[src/rtl/div_sequencer.sv]
// Sequencer for an unsigned restoring divider that borrows the shared ALU for its subtract.
// Owns the partial remainder (R), quotient/shift register (Q) and divisor (D).
module div_sequencer #(
  parameter int         BITS     = 32,
  parameter logic [4:0] SEL_PASS = 5'b00000,
  parameter logic [4:0] SEL_SUB  = 5'b00101,
  localparam int        CW       = $clog2(BITS + 1)
) (
  input  logic            clk,
  input  logic            reset_n,
  input  logic            start,
  input  logic [BITS-1:0] dividend,
  input  logic [BITS-1:0] divisor,
  output logic [4:0]      alu_sel,
  output logic [BITS-1:0] alu_a,
  output logic [BITS-1:0] alu_b,
  input  logic [BITS-1:0] alu_out,
  input  logic            alu_cout,
  output logic            busy,
  output logic            done,
  output logic            div_zero,
  output logic [BITS-1:0] quotient,
  output logic [BITS-1:0] remainder
);

  typedef enum logic [1:0] {S_IDLE, S_SHIFT, S_SUB, S_DONE} state_t;

  state_t          r_state, w_state_next;
  logic [BITS-1:0] r_r, r_q, r_d;
  logic            r_hi;
  logic [CW-1:0]   r_count;
  logic            r_busy, r_done, r_div_zero;
  logic [BITS-1:0] r_quotient, r_remainder;

  logic            w_take;
  logic [BITS-1:0] w_r_sub, w_q_sub;

  always_ff @(posedge clk) begin
    if (!reset_n) r_state <= S_IDLE;
    else          r_state <= w_state_next;
  end

  always_comb begin
    w_state_next = r_state;
    alu_sel      = SEL_PASS;
    case (r_state)
      S_IDLE:  if (start) w_state_next = (divisor == '0) ? S_DONE : S_SHIFT;
      S_SHIFT: w_state_next = S_SUB;
      S_SUB: begin
        alu_sel      = SEL_SUB;
        w_state_next = (r_count == '0) ? S_DONE : S_SHIFT;
      end
      S_DONE:  w_state_next = S_IDLE;
      default: w_state_next = S_IDLE;
    endcase
  end

  assign alu_a = r_r;
  assign alu_b = r_d;

  // A set hi bit means the shifted remainder already exceeds D, so the wrapped difference is exact.
  assign w_take  = r_hi | alu_cout;
  assign w_r_sub = w_take ? alu_out : r_r;
  assign w_q_sub = {r_q[BITS-1:1], w_take};

  always_ff @(posedge clk) begin
    if (!reset_n) begin
      r_r         <= '0;
      r_q         <= '0;
      r_d         <= '0;
      r_hi        <= 1'b0;
      r_count     <= '0;
      r_busy      <= 1'b0;
      r_done      <= 1'b0;
      r_div_zero  <= 1'b0;
      r_quotient  <= '0;
      r_remainder <= '0;
    end else begin
      r_busy <= (w_state_next == S_SHIFT) || (w_state_next == S_SUB);
      r_done <= (w_state_next == S_DONE);
      case (r_state)
        S_IDLE: begin
          if (start) begin
            if (divisor != '0) begin
              r_r        <= '0;
              r_q        <= dividend;
              r_d        <= divisor;
              r_count    <= CW'(BITS);
              r_div_zero <= 1'b0;
            end else begin
              r_quotient  <= '1;
              r_remainder <= dividend;
              r_div_zero  <= 1'b1;
            end
          end
        end
        S_SHIFT: begin
          {r_hi, r_r, r_q} <= {r_r, r_q, 1'b0};
          r_count          <= r_count - CW'(1);
        end
        S_SUB: begin
          r_r <= w_r_sub;
          r_q <= w_q_sub;
          if (r_count == '0) begin
            r_quotient  <= w_q_sub;
            r_remainder <= w_r_sub;
          end
        end
        default: ;
      endcase
    end
  end

  assign busy      = r_busy;
  assign done      = r_done;
  assign div_zero  = r_div_zero;
  assign quotient  = r_quotient;
  assign remainder = r_remainder;

endmodule

[config.mk]
export PLATFORM = asap7
export DESIGN_NAME = div_sequencer
export DESIGN_NICKNAME = d
export VERILOG_FILES = /design/src/rtl/div_sequencer.sv
export SDC_FILE = /design/constraint.sdc
export NUM_CORES = 1
export LEC_CHECK = 0
export CAP_MARGIN = 20
export CORE_ASPECT_RATIO = 1.75
export CORE_UTILIZATION = 46
export CORNER = TC
export DETAILED_ROUTE_END_ITERATION = 12
export DONT_BUFFER_PORTS = 1
export GPL_TIMING_DRIVEN = 1
export PLACE_DENSITY = 0.71
export SLEW_MARGIN = 5
export SYNTH_ARGS = -nofsm -noshare
export SYNTH_HDL_FRONTEND = slang
export SYNTH_SLANG_ARGS = --single-unit
export TNS_END_PERCENT = 5
[constraint.sdc]
# times in ps, capacitances in fF
create_clock -name clk -period 310 [get_ports clk]
set_input_delay 15.5 -clock clk [delete_from_list [all_inputs] [get_ports clk]]
set_output_delay 15.5 -clock clk [all_outputs]
set_load 3 [all_outputs]
### After elaboration in Yosys (flattened, before gate mapping)

Index checks and enable logic that the tools add are counted.

* bits in registers: 172
* bits of input ports: 100

* add/subtract/negate cells: 1
* equal/unequal tests: 10
* muxes and demuxes: 24
* bitwise gates (word level): 2
* reductions and logical operators: 14

Operators with widths (number)
* $mux 32: 11
* $pmux 32 s3: 2
* $pmux 32 s2: 2
* $logic_not 32->1: 1
* $reduce_bool 32->1: 1
* $mux 6: 2
* $pmux 6 s2: 1
* $reduce_and 3->1: 3
* $eq 2x2->1 const B: 4
* $ne 2x2->1 const B: 4
* $pmux 2 s4: 1
* $reduce_and 4->1: 2
* $logic_not 6->1: 1
* $mux 2: 3
* $sub 6x1->6 const B: 1
* $eq 2x1->1 const B: 2
* $reduce_bool 2->1: 2
* $mux 3: 1
* $reduce_bool 3->1: 1
* $logic_not 2->1: 1
* $reduce_and 2->1: 1
* $logic_or 1x1->1: 1
* $mux 1: 1
* $not 1->1: 1
* $or 1x1->1: 1

### Longest topological paths before layout

Gate-level depths: netlist of the first run.

* depth after elaboration: 6
* mapped depth: 10
* gate-level depth less buffers: 7

### Worst setup path before layout of the first run

OpenSTA, ideal clock, no wires.

* path kind: register to register
* from: register r_state[1]
* to: register r_remainder[14] (netlist: remainder[14])
* arrival: 306.7 ps
* path slack: -3.0 ps
* cell stages (with the launch flop): 10
* period minus slack after synthesis: 313.0 ps
* path through: DFFHQNx1 BUFx2 INVx1 NAND2x1 INVx1 OA21x2 BUFx2 BUFx2 AO222x2 AO32x1

* longest elaborated chain between the ends: 3
* elaborated cells on any way between the ends: 8
* classes of those cells: eq/ne: 4; mux: 1; reduce/logical: 3

RTL lines
* start, declared: line 28 `state_t r_state, w_state_next;`
* start signal, assigned: line 40 `else r_state <= w_state_next;`
* $eq 2x2->1 or $logic_not 2->1 (tied branches): line 81 `case (r_state)`
* $ne 2x2->1 (no line) or $reduce_bool 2->1 (tied branches)
* $reduce_and 4->1 (no line)
* end signal, assigned: line 92 `r_remainder <= dividend;`
* end signal, assigned: line 106 `r_remainder <= w_r_sub;`
* end, declared: line 33 `logic [BITS-1:0] r_quotient, r_remainder;`

Parallel ways exist; a longest one is shown, timed or not.
A chain may end at the register's enable or synchronous reset.

### Final worst setup path of the first run

* from: register r_state[0]
* to: register r_q[26]

* longest elaborated chain between the ends: 3
* elaborated cells on any way between the ends: 9
* classes of those cells: eq/ne: 4; mux: 1; bitwise: 1; reduce/logical: 3

RTL lines
* $eq 2x1->1, or another cell as far along: line 81
* $reduce_bool 2->1 (no line), or another cell as far along
* $reduce_and 4->1 (no line)
* end signal, assigned: line 86 `r_q <= dividend;`
* end signal, assigned: line 98 `{r_hi, r_r, r_q} <= {r_r, r_q, 1'b0};`
* end signal, assigned: line 103 `r_q <= w_q_sub;`
* end, declared: line 29 `logic [BITS-1:0] r_r, r_q, r_d;`

Parallel ways exist; a longest one is shown, timed or not.

==> results of run 1 <==
## layout by cell type (no fill, tap or decap), drive strengths merged
cell type / instances
AND2: 7
AND3: 37
AND4: 1
AND5: 1
AO21: 39
AO221: 1
AO222: 64
AO32: 63
AOI21: 2
BUF: 454
DFFHQN: 172
INV: 180
NAND2: 7
NAND3: 2
NOR2: 37
OA21: 68
OA211: 69
OR3: 64
OR4: 5
OR5: 4
TIELO: 3
## cells in the mapped netlist, types with 7 or more instances
| cell type | count |
|---|---|
| NAND2x1 | 7 |
| DFFHQNx1 | 172 |
| AND2x2 | 7 |
| OA21x2 | 68 |
| NOR2x1 | 37 |
| AO222x2 | 64 |
| INVx1 | 172 |
| AO21x1 | 39 |
| OA211x2 | 69 |
| BUFx2 | 88 |
| OR3x1 | 64 |
| AND3x1 | 37 |
| AO32x1 | 63 |
## power breakdown
| group | total [mW] | internal (mW) | switching (mW) |
|---|---|---|---|
| Sequential | 0.764 | 0.745 | 0.0192 |
| Combinational | 0.469 | 0.230 | 0.239 |
| Clock | 0.628 | 0.365 | 0.264 |
## routing by layer
metal / part of all wire (%) / track usage [%] / up-vias
M1: - / - / 4010
M2: 31 / 22.2 / 5589
M4: 14 / 4.91 / 168
M6: 0.089 / 0 / 6
M5: 5.0 / 3.18 / 6
M3: 49 / 22.8 / 967
M7: 0.27 / 0 / -
## flip-flops by register name, indices dropped and copies added (netlist names)
name	cells
alu_a	32
alu_b	32
busy	1
div_zero	1
done	1
quotient	32
r_count	6
r_hi	1
r_q	32
r_state	2
remainder	32
## layout make-up
type | count | share of cell area, %
clock buffers | 24 | 3.38
clock inverters | 8 | 0.503
inverters | 172 | 4.91
multi-input cells | 471 | 34.0
flip-flops and latches | 172 | 32.6
well taps | 156 | 2.96
tie cells | 3 | 0.0854
repair buffers | 430 | 21.6
## path summary, 6_finish.rpt
check | start | to | slack [ps] | cells after the start
max | r_state[0] | r_q[26] | 0.9 | 7
min | reset_n | r_q[5] | 3 | 2
max reg2reg | r_state[0] | r_q[26] | 0.9 | 7
min reg2reg | r_count[4] | r_count[4] | 75 | 2
## critical path, cell delays in order (launching register included)
cell      delay (ps)
DFFHQNx2          76
BUFx3             34
AND3x1            41
BUFx24            37
AND3x1            32
BUFx2             19
OA21x2            20
BUFx2             19
## through the flow
| stage | cell area, um^2 | utilization, % | setup WS (ps) | total power [mW] | setup TNS, ps |
|---|---|---|---|---|---|
| 6_report | 154 | 60.6 | 0.852 | 1.86 | 0 |
| 5_1_grt | 154 | 60.6 | -0.819 | 1.90 | -0.819 |
| 4_1_cts | 140 | 55.2 | 6.28 | 1.81 | 0 |
| 3_5_place_dp | 119 | 46.8 | 0.778 | 1.13 | 0 |
| 3_3_place_gp | 119 | 46.8 | 2.46 | 1.13 | 0 |
| 2_1_floorplan | 118 | - | 8.34 | 1.11 | 0 |
## cells by family (layout without fill, tap and decap cells)
logic type	Yosys count	after routing	share of synthesized area (%)
AND/OR/NAND/NOR	165	165	12.6
buffers and inverters	272	634	13.0
flip-flops	172	172	42.6
other	1	3	0.0372
AO/OA/AOI/OAI	306	306	31.7
## timing repair
| item | 4_1_cts | 5_1_grt |
|---|---|---|
| setup endpoints to repair | 0 | 84 |
| hold buffers | 210 | 185 |
| setup buffers | 0 | 0 |
| hold endpoints to repair | 172 | 109 |
==> impl_metrics.json, run 1 <==
{
  "drtAntennaViolNets": 0,
  "synthFlopType": "DFFHQNx1",
  "cts_tree": "built",
  "fin_cells": 1436,
  "yosysTopAreaCell": "DFFHQNx1",
  "grt.overflow.total": 0,
  "floorplan.initialDensity_pct": 46.4,
  "diodes": 0,
  "die_width_um": 14.1,
  "grt_max_degree": 171,
  "required_ps": 384,
  "clock.fmax_mhz": 3230,
  "leakagePower_nw": 141,
  "ff_latch_area_um2": 50.2,
  "cp-start-kind": "flop",
  "die_height_um": 23.2,
  "wl_m3_um": 1660,
  "peakVddDrop_uv": 4760,
  "rows": 78,
  "globalRouteTotalUtil_pct": 10.9,
  "drive_above_1_share_pct": 52.7,
  "critPathKind": "reg -> reg",
  "end_kind": "flop",
  "clock-skew-final_ps": 6.46,
  "status": "complete, no violations",
  "multi_input_area_um2": 52.2,
  "nets": 1367,
  "viasPerCell": 7.48,
  "wire_per_inst_um": 2.34,
  "cts_max_level": 4,
  "num_vias": 10700,
  "timing.hold.ws_ps": 2.59,
  "slew-limit-headroom_pct": 14.2,
  "wl_m2_um": 1060,
  "synth_area_um2": 118,
  "finalCritPeriodShare_pct": 99.7,
  "dp_hpwl_um": 1980,
  "port_buffers": 0,
  "synth_cells": 916,
  "grt_pass1_vias": 8523,
  "drt_iter0_drc": 396,
  "core-area_um2": 254,
  "synth-seq-area-share_pct": 42.6,
  "synth.distinct_cells": 23,
  "drc_errors": 0,
  "ys_seq_elements": 172,
  "yosysWarningCount": 1,
  "synth.top_cell.area_share_pct": 42.6,
  "setup-violations-final": 0,
  "clk_latency_ps": 88,
  "die_area_um2": 326,
  "hold_class": "in -> reg",
  "route.m4.wl_um": 466,
  "slew_viol_final": 0,
  "cts_root_buffer": "BUFx4",
  "cts_buffer_depth": 2,
  "area_growth_pct": 30.6,
  "place.gp.congestion": 0.559,
  "crit_arrival_ps": 383,
  "place_inst": 1009,
  "dr.pass1.iters": 4,
  "ios": 236,
  "drt-total-wl_um": 3370,
  "grt_pass1_wl_um": 4520,
  "clock_sinks": 172,
  "p_per_area_nw_per_um2": 12100,
  "avgSynthCellArea_um2": 0.128,
  "hold_viol_final": 0,
  "ys_async_sr_fraction_pct": 0,
  "cts_buffers": 17,
  "ys_top_cells_by_area": "DFFHQNx1 (43%), AO222x2 (9.5%), OA211x2 (6.8%), INVx1 (6.4%), AO32x1 (6.2%)",
  "max-cap-violations": 0,
  "cp_max_fo": 66,
  "fillers": 1179,
  "path_clk_slew_ps": 19,
  "period_needed_ps": 309,
  "tightest_slew_ps": 275
}
Power figures use the tool's default switching activity.
==> inputs of run 2 (changes only) <==
- PLACE_DENSITY: 0.71 -> 0.68
- clock period: 310 -> 315 ps (I/O delays scaled with it)
==> run 2 against run 1 <==
Power shrank 1.5%. Critical path type unchanged. Critical endpoint is now remainder[25]. Die area unchanged. Clock power hardly changed. Count of clock-buffer cells in the layout is 4 higher.
==> impl_metrics.json, run 2 (same netlist as run 1, synthesis figures left out) <==
{
  "clock-skew-final_ps": 7.07,
  "end_kind": "flop",
  "setup-violations-final": 0,
  "required_ps": 388,
  "floorplan.initialDensity_pct": 46.4,
  "core-area_um2": 254,
  "ff_latch_area_um2": 50.2,
  "hold_class": "in -> reg",
  "drtAntennaViolNets": 0,
  "multi_input_area_um2": 52.2,
  "grt.overflow.total": 0,
  "die_width_um": 14.1,
  "cpMaxStageDelayCell": "DFFHQNx1",
  "cp-start-kind": "flop",
  "utilization_pct": 60.1,
  "area_growth_pct": 29.4,
  "p_per_area_nw_per_um2": 12000,
  "layout_commonest_cell": "BUFx2",
  "finalCritPeriodShare_pct": 98.8,
  "cts_buffer_depth": 2,
  "fin_setup_tns_ps": 0,
  "ios": 236,
  "dp_hpwl_um": 2020,
  "timing.hold.ws_ps": 4.00,
  "critPathKind": "reg -> reg",
  "period_needed_ps": 311,
  "path_clk_slew_ps": 17,
  "placed_cell_area_um2": 118,
  "viasPerCell": 7.49,
  "grt_pass1_wl_um": 4590,
  "status": "complete, no violations",
  "drt-total-wl_um": 3330,
  "grt_max_degree": 171,
  "clock_sinks": 172,
  "drc_errors": 0,
  "design_area_um2": 152,
  "cts_buffers": 17,
  "cts_root_buffer": "BUFx4",
  "hold_viol_final": 0,
  "place_inst": 1009,
  "diodes": 0,
  "fin_cells": 1416,
  "tightest_slew_ps": 200,
  "num_vias": 10600,
  "cpMostUsedCell": "NOR2x1",
  "slew_viol_final": 0,
  "leakagePower_nw": 138,
  "rows": 78,
  "clock.fmax_mhz": 3210,
  "cp_cell_sequence": "AND4x1 > AND5x1 > NOR2x1 > OA21x2 > NOR2x1 > BUFx10 > AO32x1",
  "slew-limit-headroom_pct": 37.4,
  "reg2reg_depth": 7,
  "place_ws_ps": -2.21,
  "grt_pass1_vias": 8751,
  "fillers": 1193,
  "max-cap-violations": 0,
  "setup_ws_ps": 3.84,
  "die_height_um": 23.2,
  "cts_tree": "built",
  "wire_per_inst_um": 2.35,
  "timing.hold.worst_path_depth": 4,
  "crit_arrival_ps": 384,
  "dr.pass1.iters": 4,
  "cp_max_fo": 44,
  "drive_above_1_share_pct": 51.7,
  "drt_iter0_drc": 311,
  "slowest_delay_ps": 59,
  "clk_latency_ps": 88,
  "port_buffers": 0,
  "die_area_um2": 326,
  "power_mw": 1.83,
  "cts_max_level": 4,
  "globalRouteTotalUtil_pct": 11.1,
  "place.gp.congestion": 0.559,
  "most-common-layout-cells": "BUFx2 (373), DFFHQNx1 (172), INVx1 (171), OA211x2 (69), OA21x2 (68)",
  "nets": 1347,
  "peakVddDrop_uv": 4830
}
==> run 2: where the power goes <==
group	internal, mW	switching (mW)	leakage [nW]
logic	0.220	0.232	91.2
registers	0.733	0.0186	38.3
clock network	0.379	0.250	8.91
total	1.33	0.501	138
==> run 2: timing repair <==
action / CTS / global route
setup buffers: 0 / 2
hold buffers: 211 / 161
endpoints found under the hold margin: 172 / 111
setup endpoints to repair: 0 / 94
==> run 2: critical path: cells and delay by family (launching register included) <==
family,cells,cell delay [ps]
compound gates,2,63
buf+inv,1,30
simple gates,4,126
flops,1,59
==> run 2: per-layer routing <==
| metal | vias to the layer above | GRT usage, % | wire length (um) |
|---|---|---|---|
| M1 | 3970 | - | - |
| M2 | 5525 | 22.2 | 1060 |
| M3 | 944 | 22.5 | 1650 |
| M4 | 152 | 5.55 | 469 |
| M5 | 6 | 3.91 | 150 |
| M6 | 4 | 0 | 2 |
| M7 | - | 0 | 6 |
==> run 2: worst paths after layout <==
path	startpoint	end	slack, ps
worst min-delay path	dividend[9]	remainder[9]	4
worst max-delay path	r_count[2]	remainder[25]	4
worst max register to register	r_count[2]	remainder[25]	4
worst min register to register	r_count[4]	r_count[4]	73
==> run 2: area by class of cell <==
class	count	share of cell area, %
timing repair buffer	410	20.8
tap	156	2.99
clock inverter	4	0.239
inverter	172	4.95
clock buffer	28	3.74
multi-input combinational	471	34.2
tie	3	0.0862
sequential	172	32.9
